===== config.mk =====
export PLATFORM = asap7
export DESIGN_NAME = pc_fetch_ctrl_flat
export DESIGN_NICKNAME = d
export VERILOG_FILES = /design/src/rtl/pc_fetch_ctrl_if.sv /design/src/rtl/pc_fetch_ctrl.sv /design/src/flat_wrapper.sv
export SDC_FILE = /design/constraint.sdc
export NUM_CORES = 1
export LEC_CHECK = 0
export ABC_AREA = 1
export BUFFER_PORTS_ARGS = -buffer_cell BUFx2_ASAP7_75t_R
export CAP_MARGIN = 20
export CORE_MARGIN = 2
export CORE_UTILIZATION = 30
export CORNER = BC
export DETAILED_ROUTE_END_ITERATION = 8
export GPL_TIMING_DRIVEN = 0
export SLEW_MARGIN = 20
export SYNTH_ARGS = -nofsm -noshare
export SYNTH_HDL_FRONTEND = slang
export SYNTH_SLANG_ARGS = --single-unit

===== constraint.sdc =====
# times in ps, capacitances in fF
create_clock -name clk -period 320 [get_ports clk]
set_clock_uncertainty 5 [all_clocks]
set_input_delay 32 -clock clk [delete_from_list [all_inputs] [get_ports clk]]
set_output_delay 32 -clock clk [all_outputs]
set_load 3 [all_outputs]

===== src/rtl/pc_fetch_ctrl_if.sv =====
// Fetch-side bus bundle: instruction-memory request/response plus the decode handshake.
// master = fetch controller, slave = memory/decode side.
interface pc_fetch_ctrl_if;
  logic        imemReq;
  logic [31:0] imemAddr;
  logic        imemReady;
  logic        imemRvalid;
  logic [31:0] imemRdata;
  logic [31:0] instr;
  logic [31:0] instrPc;
  logic        instrValid;
  logic        instrReady;

  modport master (
    output imemReq, imemAddr, instr, instrPc, instrValid,
    input  imemReady, imemRvalid, imemRdata, instrReady
  );

  modport slave (
    input  imemReq, imemAddr, instr, instrPc, instrValid,
    output imemReady, imemRvalid, imemRdata, instrReady
  );
endinterface


===== src/rtl/pc_fetch_ctrl.sv =====
// Flow-controlled instruction-fetch front end: owns the PC, issues one fetch at a time,
// holds each instruction for decode. Optional macro FETCH_MISALIGN_CHECK_EN halts on misaligned redirects.
module pc_fetch_ctrl #(
  parameter logic [31:0] RESET_PC = 32'h0000_0000
) (
  input  logic        clk,
  input  logic        reset,
  input  logic        pcSrc,
  input  logic [31:0] pcTarget,
  output logic [31:0] pc,
  output logic [31:0] pcPlus4,
  output logic [31:0] pcNext,
  output logic        misalignErr,
  pc_fetch_ctrl_if.master bus
);

  localparam int unsigned XLEN = 32;

  typedef enum logic [1:0] {
    S_REQ  = 2'd0,
    S_WAIT = 2'd1,
    S_HOLD = 2'd2,
    S_HALT = 2'd3
  } state_e;

  state_e            state_q, state_d;
  logic [XLEN-1:0]   pc_q, pc_d;
  logic [XLEN-1:0]   instr_q, instr_d;
  logic [XLEN-1:0]   instr_pc_q, instr_pc_d;
  logic              instr_valid_q, instr_valid_d;
  logic              discard_q, discard_d;

`ifdef FETCH_MISALIGN_CHECK_EN
  logic              misalign_q, misalign_d;
  assign misalignErr = misalign_q;
`else
  assign misalignErr = 1'b0;
`endif

  assign pc             = pc_q;
  assign pcPlus4        = pc_q + XLEN'(4);
  assign pcNext         = pcSrc ? pcTarget : pcPlus4;
  assign bus.imemReq    = (state_q == S_REQ) && !reset;
  assign bus.imemAddr   = pc_q;
  assign bus.instr      = instr_q;
  assign bus.instrPc    = instr_pc_q;
  assign bus.instrValid = instr_valid_q;

  // Next-state and datapath; a redirect pre-empts every other event.
  always_comb begin
    state_d       = state_q;
    pc_d          = pc_q;
    instr_d       = instr_q;
    instr_pc_d    = instr_pc_q;
    instr_valid_d = instr_valid_q;
    discard_d     = discard_q;
`ifdef FETCH_MISALIGN_CHECK_EN
    misalign_d    = misalign_q;
`endif

    if (pcSrc && (state_q != S_HALT)) begin
`ifdef FETCH_MISALIGN_CHECK_EN
      if (pcTarget[1:0] != 2'b00) begin
        misalign_d    = 1'b1;
        instr_valid_d = 1'b0;
        state_d       = S_HALT;
      end else
`endif
      begin
        pc_d = pcTarget & ~XLEN'(3);
        case (state_q)
          S_REQ: begin
            // The old-address request is already in flight; its response must be dropped.
            if (bus.imemReady) begin
              state_d   = S_WAIT;
              discard_d = 1'b1;
            end
          end
          S_WAIT: begin
            if (bus.imemRvalid) begin
              discard_d = 1'b0;
              state_d   = S_REQ;
            end else begin
              discard_d = 1'b1;
            end
          end
          S_HOLD: begin
            instr_valid_d = 1'b0;
            state_d       = S_REQ;
          end
          default: ;
        endcase
      end
    end else begin
      case (state_q)
        S_REQ: begin
          if (bus.imemReady) state_d = S_WAIT;
        end
        S_WAIT: begin
          if (bus.imemRvalid) begin
            if (discard_q) begin
              discard_d = 1'b0;
              state_d   = S_REQ;
            end else begin
              instr_d       = bus.imemRdata;
              instr_pc_d    = pc_q;
              instr_valid_d = 1'b1;
              state_d       = S_HOLD;
            end
          end
        end
        S_HOLD: begin
          if (bus.instrReady) begin
            pc_d          = pcPlus4;
            instr_valid_d = 1'b0;
            state_d       = S_REQ;
          end
        end
        default: ;
      endcase
    end
  end

  always_ff @(posedge clk) begin
    if (reset) begin
      state_q       <= S_REQ;
      pc_q          <= RESET_PC;
      instr_q       <= '0;
      instr_pc_q    <= '0;
      instr_valid_q <= 1'b0;
      discard_q     <= 1'b0;
`ifdef FETCH_MISALIGN_CHECK_EN
      misalign_q    <= 1'b0;
`endif
    end else begin
      state_q       <= state_d;
      pc_q          <= pc_d;
      instr_q       <= instr_d;
      instr_pc_q    <= instr_pc_d;
      instr_valid_q <= instr_valid_d;
      discard_q     <= discard_d;
`ifdef FETCH_MISALIGN_CHECK_EN
      misalign_q    <= misalign_d;
`endif
    end
  end

endmodule


===== src/flat_wrapper.sv =====
// flat-port wrapper written by rule: the top's interface ports become plain ports
module pc_fetch_ctrl_flat 
#(
  parameter logic [31:0] RESET_PC = 32'h0000_0000
)
  (clk, reset, pcSrc, pcTarget, pc, pcPlus4, pcNext, misalignErr, bus_imemReq, bus_imemAddr, bus_instr, bus_instrPc, bus_instrValid, bus_imemReady, bus_imemRvalid, bus_imemRdata, bus_instrReady);
  pc_fetch_ctrl_if bus_i ();
  input  logic clk;
  input  logic reset;
  input  logic pcSrc;
  input  logic [31:0] pcTarget;
  output logic [31:0] pc;
  output logic [31:0] pcPlus4;
  output logic [31:0] pcNext;
  output logic misalignErr;
  output wire logic [$bits(bus_i.imemReq)-1:0] bus_imemReq;
  output wire logic [$bits(bus_i.imemAddr)-1:0] bus_imemAddr;
  output wire logic [$bits(bus_i.instr)-1:0] bus_instr;
  output wire logic [$bits(bus_i.instrPc)-1:0] bus_instrPc;
  output wire logic [$bits(bus_i.instrValid)-1:0] bus_instrValid;
  input wire logic [$bits(bus_i.imemReady)-1:0] bus_imemReady;
  input wire logic [$bits(bus_i.imemRvalid)-1:0] bus_imemRvalid;
  input wire logic [$bits(bus_i.imemRdata)-1:0] bus_imemRdata;
  input wire logic [$bits(bus_i.instrReady)-1:0] bus_instrReady;
  assign bus_imemReq = bus_i.imemReq;
  assign bus_imemAddr = bus_i.imemAddr;
  assign bus_instr = bus_i.instr;
  assign bus_instrPc = bus_i.instrPc;
  assign bus_instrValid = bus_i.instrValid;
  assign bus_i.imemReady = bus_imemReady;
  assign bus_i.imemRvalid = bus_imemRvalid;
  assign bus_i.imemRdata = bus_imemRdata;
  assign bus_i.instrReady = bus_instrReady;
  pc_fetch_ctrl #(.RESET_PC(RESET_PC)) u_core (.clk(clk), .reset(reset), .pcSrc(pcSrc), .pcTarget(pcTarget), .pc(pc), .pcPlus4(pcPlus4), .pcNext(pcNext), .misalignErr(misalignErr), .bus(bus_i));
endmodule

---- Word-level counts from Yosys, hierarchy flattened ----
Cells that the tools add are included.
Widths: inputs -> output; s select.
word-level totals
  bits in registers ....................... 100
  logic and storage cells ................. 61
  bits of input ports ..................... 70
  output and inout port bits .............. 195
operators by class
  add/subtract/negate cells ............... 1
  reduce and logical (&&, ||, !) cells .... 18
  bitwise gates (word level) .............. 2
  equality and inequality tests ........... 9
  multiplexer cells ....................... 24
operators by type and width
  operator               number
  $mux 32                4
  $add 32x3->32 const B  1
  $mux 2                 6
  $pmux 2 s3             2
  $reduce_bool 2->1      6
  $mux 1                 10
  $reduce_and 4->1       2
  $ne 2x2->1 const B     3
  $ne 3x2->1 const B     2
  $ne 3x3->1 const B     2
  $reduce_and 5->1       1
  $pmux 1 s2             2
  $reduce_and 2->1       2
  $reduce_and 3->1       1
  $reduce_bool 3->1      1
  $eq 2x1->1 const B     1
  $eq 2x2->1 const B     1
  $logic_and 1x1->1      2
  $logic_not 2->1        1
  $not 1->1              2
  $reduce_or 2->1        1
  $logic_not 1->1        1

---- Longest topological paths before layout ----
Gate-level depths: netlist (run 1).
  word-level depth ........................ 4
  depth in mapped cells ................... 10
  mapped depth without buffers ............ 9

---- Worst setup path before layout (run 1) ----
Ideal clock, no wire load.
  path type ............................... register to output
  from .................................... reg u_core.pc_q[2] (netlist: u_core.bus.imemAddr[2])
  to ...................................... out pcNext[23]
  arrival time ............................ 197.4 ps
  data required time ...................... 283.0 ps
  slack ................................... 85.6 ps
  path buffers ............................ 0
  stages on the path, launching flop included .. 10
  cell sequence ........................... DFFHQNx1 NOR2x2 NAND2x2 NOR2x1 NAND2x2 INVx1 NAND2x1 NAND2x1 INVx2 AO21x2
between the ends
  word-level cells in the longest chain between the ends .. 2
ends and longest elaborated chain
  item                    line                  source
  from (decl)             pc_fetch_ctrl.sv:27   logic [XLEN-1:0] pc_q, pc_d;
  from (signal assigned)  pc_fetch_ctrl.sv:137  pc_q <= pc_d;
  $add 32x3->32           pc_fetch_ctrl.sv:41   assign pcPlus4 = pc_q + XLEN'(4);
  net pcPlus4[23]         flat_wrapper.sv:13    output logic [31:0] pcPlus4;
  $mux 32                 pc_fetch_ctrl.sv:42   assign pcNext = pcSrc ? pcTarget : pcPlus4;
  to (decl)               flat_wrapper.sv:14    output logic [31:0] pcNext;
The timed path passes the listed nets, and every way through them passes these cells.

---- Worst setup path after layout (run 1) ----
  from .................................... reg u_core.pc_q[2] (netlist: u_core.bus.imemAddr[2])
  to ...................................... out pcNext[23]
between the ends
  word-level cells in the longest chain between the ends .. 2
ends and longest elaborated chain
  item           line
  $add 32x3->32  pc_fetch_ctrl.sv:41
  $mux 32        pc_fetch_ctrl.sv:42
No other way between the ends.

==> results.sh, run 1 <==
export IMPL_dp_hpwl_mm=2.45
export IMPL_reg2reg_slack_ps=99
export IMPL_drc=0
export IMPL_placed_cell_area_um2=112
export IMPL_netlist_area_um2=89.3
export IMPL_area_growth_pct=36.2
export IMPL_clk_path_buf_depth=2
export IMPL_rr_worst_depth=8
export IMPL_startpoint_type="flip-flop"
export IMPL_cts_tree="built"
export IMPL_row_count=63
export IMPL_total_leakage_power_nw=71.9
export IMPL_totalWireLength_mm=2.98
export IMPL_most_common_layout_cells="BUFx2 (424), NAND2x1 (129), INVx1 (128)"
export IMPL_fp_coreArea_um2=292
export IMPL_r2r_start="u_core.state_q[0]"
export IMPL_reg2reg_to="u_core.bus.imemAddr[25]"
export IMPL_ctsRootBufferMaster="BUFx4"
export IMPL_clk_pin_slew_worst_paths_ps=25
export IMPL_power_switching_uw=482
export IMPL_synth_warnings=1
export IMPL_numCtsBuffers=9
export IMPL_grt_pass1_wl_mm=4.32
export IMPL_tns_ps=0
export IMPL_portBuffers=255
export IMPL_drt_iter0_drc=124
export IMPL_grt_max_degree=21
export IMPL_diodes=0
export IMPL_outcome="complete, no violations"
export IMPL_power_density_nw_per_um2=10400
export IMPL_period_needed_ps=303
export IMPL_worst_pin_slew_ps=58.3
export IMPL_grt_overflow=0
export IMPL_die_y_um=21.3
export IMPL_arrival_ps=266
export IMPL_final_common_cell="BUFx2"
export IMPL_gr_usage_all_layers_pct=7.66
export IMPL_die_x_um=21.3
export IMPL_finalHoldViolCount=0
export IMPL_cts_setup_buffers=0
export IMPL_crit_type="reg2out"
export IMPL_cp_slowest_stage_delay_ps=55
export IMPL_ys_ff_latch=96
export IMPL_die_area_um2=452
export IMPL_worst_hold_path_num_cells=4
export IMPL_ys_seq_area_share_pct=31.3
export IMPL_ant_nets=0
export IMPL_min_to="u_core.bus.imemAddr[9]"
export IMPL_p_clk_share_pct=23.6
export IMPL_rsz0062_at_grt="false"
export IMPL_critical_path_peak_fanout=6
export IMPL_fmax_mhz=3300
export IMPL_min_path_type="in2reg"
export IMPL_seqPwrFrac_pct=41.5
export IMPL_switching_share_pct=38.1
export IMPL_nets=1232
export IMPL_vdd_drop_max_mv=2.65
export IMPL_wire_per_inst_um=2.30
export IMPL_drtPass1Iterations=4
export IMPL_numClockSinks=96
export IMPL_finalSetupViolations=0
export IMPL_power_frac_comb_pct=34.9
export IMPL_cp_common_cell="NAND2x2"
export IMPL_initial_core_util_pct=30.6
export IMPL_power_internal_uw=784
export IMPL_maxSlewViolCount=0
export IMPL_final_area_um2=122
export IMPL_grt_pass1_vias=7331
export IMPL_cts_htree_levels=3
export IMPL_slowest_stage="DFFHQNx2"
export IMPL_path_cells="NOR2x2 > NAND2x2 > NOR2x1 > NAND2x2 > OAI21x1 > NAND2x1 > INVx2 > AO21x2 > BUFx2"
export IMPL_fillers=1597
export IMPL_cp_required_ps=283
export IMPL_min_delay_start="pcTarget[9]"
export IMPL_timing_slew_headroom_pct=81.8
export IMPL_clk_latency_ps=53
export IMPL_vias=8024
export IMPL_drv_cap=0
export IMPL_place_congestion=0.564
export IMPL_viasPerCell=6.21
export IMPL_synth_cell_types=26
export IMPL_postSynthAreaPerCell_um2=0.112
export IMPL_endpoint_kind="primary output"
export IMPL_drive_above_1_share_pct=49.9
export IMPL_syn_inst=794
export IMPL_fin_crit_sh_pct=94.7
export IMPL_io_pins=265
[synthesized netlist by cell type, drive strengths merged]
master	count	area, um^2
XOR2	14	2.25
INV	138	6.18
BUF	82	6.14
OR4	1	0.102
NAND2	136	12.3
AND2	32	2.80
OA211	63	7.35
AOI21	69	8.05
AND4	1	0.102
OA21	3	0.306
NAND3	9	1.44
AOI211	1	0.175
OAI21	17	1.98
NOR2	58	5.25
AND3	7	0.612
NOR3	6	0.962
AO21	59	5.18
TIELO	1	0.0437
OR2	1	0.0875
DFFHQN	96	28.0
[worst max path at each step]
stage | to | start | slack [ps] | cells past startpoint
floorplan | pcNext[23] | u_core.bus.imemAddr[2] | 86 | 9
global placement | pcNext[23] | u_core.bus.imemAddr[2] | 69 | 9
detailed placement | pcNext[23] | u_core.bus.imemAddr[2] | 68 | 10
CTS | pcNext[23] | u_core.bus.imemAddr[2] | 9 | 10
global route | pcNext[23] | u_core.bus.imemAddr[5] | 6 | 10
finish | pcNext[23] | u_core.bus.imemAddr[2] | 17 | 9
[sequential cells by signal (all words and copies together) (netlist names)]
register and flops:
u_core.discard_q 1, u_core.bus.instr 32, u_core.bus.imemAddr 30, u_core.bus.instrValid 1, u_core.bus.instrPc 30, u_core.state_q 2
[power by group through the flow]
stage	logic, mW	clock network (mW)	registers [mW]
3_5_place_dp	0.421	0	0.543
2_1_floorplan	0.283	0	0.539
4_1_cts	0.442	0.302	0.525
5_1_grt	0.464	0.317	0.528
3_3_place_gp	0.419	0	0.543
6_report	0.442	0.298	0.526
[timing repair]
| item | 4_1_cts | 5_1_grt |
|---|---|---|
| endpoints found under the hold margin | 60 | 20 |
| resized for setup | 0 | 1 |
| hold buffers | 74 | 20 |
| endpoints found under the setup margin | 0 | 1 |
[layout make-up]
| cell class | instances | area, um^2 | area share, % |
|---|---|---|---|
| inverter | 138 | 6.18 | 5.08 |
| clock inverter | 7 | 1.92 | 1.58 |
| tie | 9 | 0.394 | 0.324 |
| buffer | 82 | 6.14 | 5.05 |
| tap | 126 | 3.67 | 3.02 |
| timing repair buffer | 349 | 25.4 | 20.9 |
| clock buffer | 9 | 0.919 | 0.755 |
| sequential | 96 | 28.0 | 23.0 |
| multi-input combinational | 477 | 48.9 | 40.2 |
[critical path, delay by kind of cell (launching register included)]
family	cells	cell delay (ps)
AND/OR/NAND/NOR	5	100
buffers and inverters	2	23
flip-flops	1	55
AO/OA/AOI/OAI	2	31
[metal layers]
metal  vias up  global-route usage, %  wire length (um)
M1        3193                      -                 -
M2        4192                   16.7              1180
M3         464                   15.0              1360
M4         173                   2.90               263
M5           2                   2.73               179
M6           0                      0                 0
M7           -                      0                 0
[stage by stage]
stage	std cells	utilization, %	power, mW	setup slack, ps	hold slack, ps
2_1_floorplan	802	-	0.823	85.6	30.1
3_3_place_gp	1183	38.3	0.962	68.9	31.1
3_5_place_dp	1183	38.3	0.964	68.4	31.4
4_1_cts	1273	41.1	1.27	8.99	0.259
5_1_grt	1293	41.6	1.31	6.28	-0.134
6_report	1293	41.6	1.27	16.9	1.18
[kinds of logic after synthesis]
logic type	synth area share, %
AOI/OAI and AO/OA	25.8
DFF	31.3
and+or+nand+nor	26.5
other	0.0490
xor gates and xnor gates	2.51
buffers and inverters	13.8
Power figures use the tool's default switching activity.
==> inputs of run 2 (changes only) <==
--- a/config.mk
+++ b/config.mk
@@ -8,11 +8,12 @@
 export ABC_AREA = 1
 export BUFFER_PORTS_ARGS = -buffer_cell BUFx2_ASAP7_75t_R
 export CAP_MARGIN = 20
-export CORE_MARGIN = 2
+export CORE_MARGIN = 1
 export CORE_UTILIZATION = 30
 export CORNER = BC
 export DETAILED_ROUTE_END_ITERATION = 8
 export GPL_TIMING_DRIVEN = 0
+export PLACE_DENSITY = 0.61
 export SLEW_MARGIN = 20
 export SYNTH_ARGS = -nofsm -noshare
 export SYNTH_HDL_FRONTEND = slang
==> run 2 against run 1 <==
Routed wire length fell by 11%. Critical path depth is 1 higher. Fmax shrank 0.64%. Sequential power hardly changed. Clock power decreased by 2%. Worst hold slack better by 1.0 ps. Register-to-register slack is essentially flat. Largest cell class unchanged.
==> results.sh, run 2 (synthesis gave the netlist of run 1 again) <==
export IMPL_fillers=1561
export IMPL_dp_hpwl_mm=2.15
export IMPL_die_y_um=19.3
export IMPL_drv_cap=0
export IMPL_clk_pin_slew_worst_paths_ps=25
export IMPL_numClockSinks=96
export IMPL_drt_iter0_drc=97
export IMPL_place_congestion=0.548
export IMPL_fin_crit_sh_pct=95.3
export IMPL_rr_worst_depth=8
export IMPL_drtPass1Iterations=3
export IMPL_clk_latency_ps=52
export IMPL_fmax_mhz=3280
export IMPL_register_area_um2=28.0
export IMPL_crit_type="reg2out"
export IMPL_most_common_layout_cells="BUFx2 (405), NAND2x1 (129), INVx1 (128)"
export IMPL_wire_per_inst_um=2.08
export IMPL_total_leakage_power_nw=71.0
export IMPL_outcome="complete, no violations"
export IMPL_critical_path_peak_fanout=6
export IMPL_diodes=0
export IMPL_cts_tree="built"
export IMPL_drc=0
export IMPL_power_internal_uw=778
export IMPL_power_switching_uw=473
export IMPL_clk_path_buf_depth=2
export IMPL_worst_pin_slew_ps=58.6
export IMPL_multi_input_area_um2=48.9
export IMPL_period_needed_ps=305
export IMPL_fin_ws_ps=15.0
export IMPL_switching_share_pct=37.8
export IMPL_gr_usage_all_layers_pct=8.66
export IMPL_portBuffers=255
export IMPL_cp_required_ps=283
export IMPL_timing_slew_headroom_pct=81.7
export IMPL_p_clk_share_pct=23.3
export IMPL_rsz0062_at_grt="false"
export IMPL_dp_slack_ps=66.9
export IMPL_startpoint_type="flip-flop"
export IMPL_ant_nets=0
export IMPL_largest_reg_flops=32
export IMPL_fp_coreArea_um2=293
export IMPL_totalWireLength_mm=2.66
export IMPL_power_density_nw_per_um2=10500
export IMPL_io_pins=265
export IMPL_grt_overflow=0
export IMPL_finalSetupViolations=0
export IMPL_grt_pass1_wl_mm=3.99
export IMPL_worst_hold_path_num_cells=4
export IMPL_min_path_type="in2reg"
export IMPL_ctsRootBufferMaster="BUFx4"
export IMPL_row_count=63
export IMPL_nets=1213
export IMPL_final_common_cell="BUFx2"
export IMPL_die_x_um=19.3
export IMPL_maxSlewViolCount=0
export IMPL_numCtsBuffers=9
export IMPL_vdd_drop_max_mv=2.80
export IMPL_grt_max_degree=20
export IMPL_cts_setup_buffers=0
export IMPL_endpoint_kind="primary output"
export IMPL_arrival_ps=268
export IMPL_seqPwrFrac_pct=42.0
export IMPL_initial_core_util_pct=30.5
export IMPL_vias=7790
export IMPL_cts_htree_levels=3
export IMPL_drive_above_1_share_pct=49.0
export IMPL_tns_ps=0
export IMPL_grt_pass1_vias=7520
export IMPL_finalHoldViolCount=0
export IMPL_reg2reg_slack_ps=99
export IMPL_power_frac_comb_pct=34.7
export IMPL_die_area_um2=371
export IMPL_viasPerCell=6.11
export IMPL_area_growth_pct=33.7
## run 2: repair_timing
item / CTS / global route
endpoints found under the setup margin: 0 / 1
hold buffers: 74 / 1
resized for setup: 0 / 1
hold endpoints to repair: 60 / 1
## run 2: final timing paths
kind | start | to
worst min-delay path | pcTarget[23] | u_core.bus.imemAddr[23]
worst max-delay path | u_core.bus.imemAddr[2] | pcNext[23]
worst min register to register | u_core.bus.instrValid | u_core.bus.instrValid
worst max register to register | u_core.state_q[1] | u_core.bus.imemAddr[27]
## run 2: worst max-delay path, cell delays in order, from the launching register on
cell and delay [ps]:
DFFHQNx2 56, NOR2x2 19, NAND2x2 19, NOR2x1 20
NAND2x2 21, INVx1 14, NAND2x1 16, NAND2x1 10
INVx2 7, AO21x2 14, BUFx2 16
## run 2: layer usage
layer | wire length [um] | up-vias | global-route usage (%)
M1 | - | 3155 | -
M2 | 1080 | 4012 | 20.1
M3 | 1220 | 460 | 17.2
M4 | 220 | 163 | 2.26
M5 | 130 | 0 | 2.63
M6 | 0 | 0 | 0
M7 | 0 | - | 0
## run 2: area by class of cell
type | count | share of cell area [%]
Multi-Input combinational cell | 477 | 41.0
Timing Repair Buffer | 330 | 20.2
Clock inverter | 7 | 0.892
Inverter | 138 | 5.18
Tie cell | 9 | 0.330
Tap cell | 126 | 3.08
Clock buffer | 9 | 0.769
Buffer | 82 | 5.14
Sequential cell | 96 | 23.5
## run 2: power groups by stage
stage	registers (mW)	logic, mW	clock network (mW)
global route	0.528	0.455	0.308
CTS	0.525	0.437	0.297
floorplan	0.539	0.283	0
finish	0.526	0.433	0.292
detailed placement	0.543	0.416	0
global placement	0.543	0.415	0
## run 2: stage by stage
stage	std cells	power, mW	util, %	instance area [um^2]	hold slack (ps)
2_1_floorplan	802	0.823	-	89.7	30.1
3_3_place_gp	1183	0.958	38.2	112	31.3
3_5_place_dp	1183	0.959	38.2	112	31.5
4_1_cts	1273	1.26	40.7	119	0.0759
5_1_grt	1274	1.29	40.7	119	0.473
6_report	1274	1.25	40.7	119	2.19
==> inputs of run 3 (changes only) <==
--- a/config.mk
+++ b/config.mk
@@ -14,6 +14,7 @@
 export DETAILED_ROUTE_END_ITERATION = 8
 export GPL_TIMING_DRIVEN = 0
 export PLACE_DENSITY = 0.61
+export SETUP_SLACK_MARGIN = 40.0
 export SLEW_MARGIN = 20
 export SYNTH_ARGS = -nofsm -noshare
 export SYNTH_HDL_FRONTEND = slang
==> run 3 against run 2 <==
Global-route usage rose by 0.18 points. Clock power barely moved. Non-clock buffer count increased by 44. Final cell count rose by 3.5%. Total power is 2.3% higher. Utilization rose by 2.0 points. Combinational power is 6.7% higher. Die area unchanged. Fmax grew 8.1%. Critical endpoint unchanged. Largest cell class unchanged.
==> results.sh, run 3 (synthesis gave the netlist of run 1 again) <==
export IMPL_outcome="complete, no violations"
export IMPL_critical_path_peak_fanout=4
export IMPL_portBuffers=255
export IMPL_p_clk_share_pct=22.9
export IMPL_fin_ws_ps=37.8
export IMPL_power_internal_uw=799
export IMPL_crit_type="reg2out"
export IMPL_fillers=1568
export IMPL_dp_hpwl_mm=2.15
export IMPL_place_congestion=0.548
export IMPL_grt_busiest_layer="M2"
export IMPL_grt_overflow=0
export IMPL_final_cells=1318
export IMPL_total_leakage_power_nw=78.5
export IMPL_clk_latency_ps=52
export IMPL_dr_wl_m3_mm=1.27
export IMPL_gr_usage_all_layers_pct=8.84
export IMPL_worst_pin_slew_ps=58.5
export IMPL_power_frac_comb_pct=36.1
export IMPL_reg2reg_slack_ps=99
export IMPL_grtUsagem2_pct=20.4
export IMPL_io_pins=265
export IMPL_register_area_um2=28.2
export IMPL_multi_input_area_um2=50.1
export IMPL_viasPerCell=6.17
export IMPL_cts_htree_levels=3
export IMPL_row_count=63
export IMPL_use_m4_pct=2.26
export IMPL_ant_nets=0
export IMPL_drtPass1Iterations=3
export IMPL_vias=8127
export IMPL_largest_reg_flops=32
export IMPL_die_x_um=19.3
export IMPL_power_switching_uw=481
export IMPL_vdd_drop_max_mv=2.82
export IMPL_fin_crit_sh_pct=88.2
export IMPL_cp_required_ps=283
export IMPL_startpoint_type="flip-flop"
export IMPL_min_delay_start="pcTarget[16]"
export IMPL_clk_path_buf_depth=2
export IMPL_nets=1257
export IMPL_switching_share_pct=37.6
export IMPL_dp_slack_ps=66.9
export IMPL_endpoint_kind="primary output"
export IMPL_period_needed_ps=282
export IMPL_numCtsBuffers=9
export IMPL_die_y_um=19.3
export IMPL_area_growth_pct=40.1
export IMPL_wl_m2_mm=1.07
export IMPL_drv_cap=0
export IMPL_die_area_um2=371
export IMPL_drt_iter0_drc=105
export IMPL_r2r_start="u_core.state_q[1]"
export IMPL_cp_startpoint="u_core.bus.imemAddr[3]"
export IMPL_finalHoldViolCount=0
export IMPL_final_common_cell="BUFx2"
export IMPL_maxSlewViolCount=0
export IMPL_clk_pin_slew_worst_paths_ps=26
export IMPL_seqPwrFrac_pct=41.0
export IMPL_cp_endpoint="pcNext[23]"
export IMPL_placed_cells=1183
export IMPL_grtUsagem3_pct=17.7
export IMPL_wire_per_inst_um=2.06
export IMPL_fmax_mhz=3540
export IMPL_ctsRootBufferMaster="BUFx4"
export IMPL_reg2reg_to="u_core.bus.imemAddr[27]"
export IMPL_power_density_nw_per_um2=10200
export IMPL_drive_above_1_share_pct=53.9
export IMPL_grt_max_degree=20
export IMPL_initial_core_util_pct=30.5
export IMPL_min_path_type="in2reg"
export IMPL_fp_coreArea_um2=293
export IMPL_most_common_layout_cells="BUFx2 (378), INVx1 (124), NAND2x1 (121)"
export IMPL_grt_pass1_wl_mm=4.08
export IMPL_numClockSinks=96
export IMPL_dr_wl_m4_um=243
export IMPL_tns_ps=0
export IMPL_diodes=0
export IMPL_rsz0062_at_grt="true"
export IMPL_rr_worst_depth=8
export IMPL_timing_slew_headroom_pct=81.7
export IMPL_finalSetupViolations=0
export IMPL_totalWireLength_mm=2.72
export IMPL_power_mw=1.28
export IMPL_drc=0
export IMPL_grt_pass1_vias=7738
export IMPL_arrival_ps=245
export IMPL_cts_tree="built"
run 3: cell count changes in the layout (fill, tap and decap cells not counted), sizes merged:
cell and change:
BUF +44
run 3: repair_timing:
item / 4_1_cts / 5_1_grt
hold endpoints to repair: 60 / 2
setup endpoints to repair: 42 / 33
hold buffers: 66 / 2
setup buffers: 31 / 20
resized for setup: 40 / 20
pin swaps: 31 / 23
run 3: per-layer routing:
| metal | part of all wire [%] | vias up |
|---|---|---|
| M7 | 0 | - |
| M2 | 39 | 4232 |
| M6 | 0 | 0 |
| M3 | 47 | 491 |
| M1 | - | 3242 |
| M5 | 4.9 | 0 |
| M4 | 8.9 | 162 |
run 3: worst max-delay path: stages (launching register included):
cell	delay (ps)
DFFHQNx1	48
NOR2x2	17
NAND2x2	21
NOR2x2	17
NAND2x2	21
OAI21x1	12
NAND2x1	15
INVx2	7
AO21x2	17
BUFx2	16
run 3: metrics by stage:
step | hold WS [ps] | util, % | area (um^2)
after CTS | 0.0870 | 41.9 | 123
final | 1.50 | 42.7 | 125
after global routing | 0.109 | 42.7 | 125
after detailed placement | 31.5 | 38.2 | 112
after floorplan | 30.1 | - | 89.7
after global placement | 31.3 | 38.2 | 112
run 3: final cells by class:
class | count | area share, %
clock buffers | 9 | 0.734
well taps | 126 | 2.94
tie cells | 9 | 0.315
clock inverters | 7 | 0.850
multi-input cells | 477 | 40.0
flip-flops and latches | 96 | 22.5
plain buffers | 82 | 4.93
repair buffers | 374 | 22.7
inverters | 138 | 4.99
run 3: power by group through the flow:
stage	Combinational (mW)	Clock [mW]	Sequential (mW)
floorplan	0.283	0	0.539
global placement	0.415	0	0.543
detailed placement	0.416	0	0.543
CTS	0.453	0.297	0.525
global route	0.484	0.308	0.527
finish	0.462	0.293	0.525
run 3: worst min-delay path by stage:
| stage | to | slack (ps) | depth (start not counted) |
|---|---|---|---|
| finish | u_core.bus.imemAddr[16] | 1 | 4 |
| global route | u_core.bus.imemAddr[16] | 0.1 | 4 |
| CTS | u_core.bus.imemAddr[15] | 0.09 | 4 |
| detailed placement | u_core.bus.instrValid | 31 | 1 |
| global placement | u_core.bus.instrValid | 31 | 1 |
| floorplan | u_core.bus.instrValid | 30 | 1 |
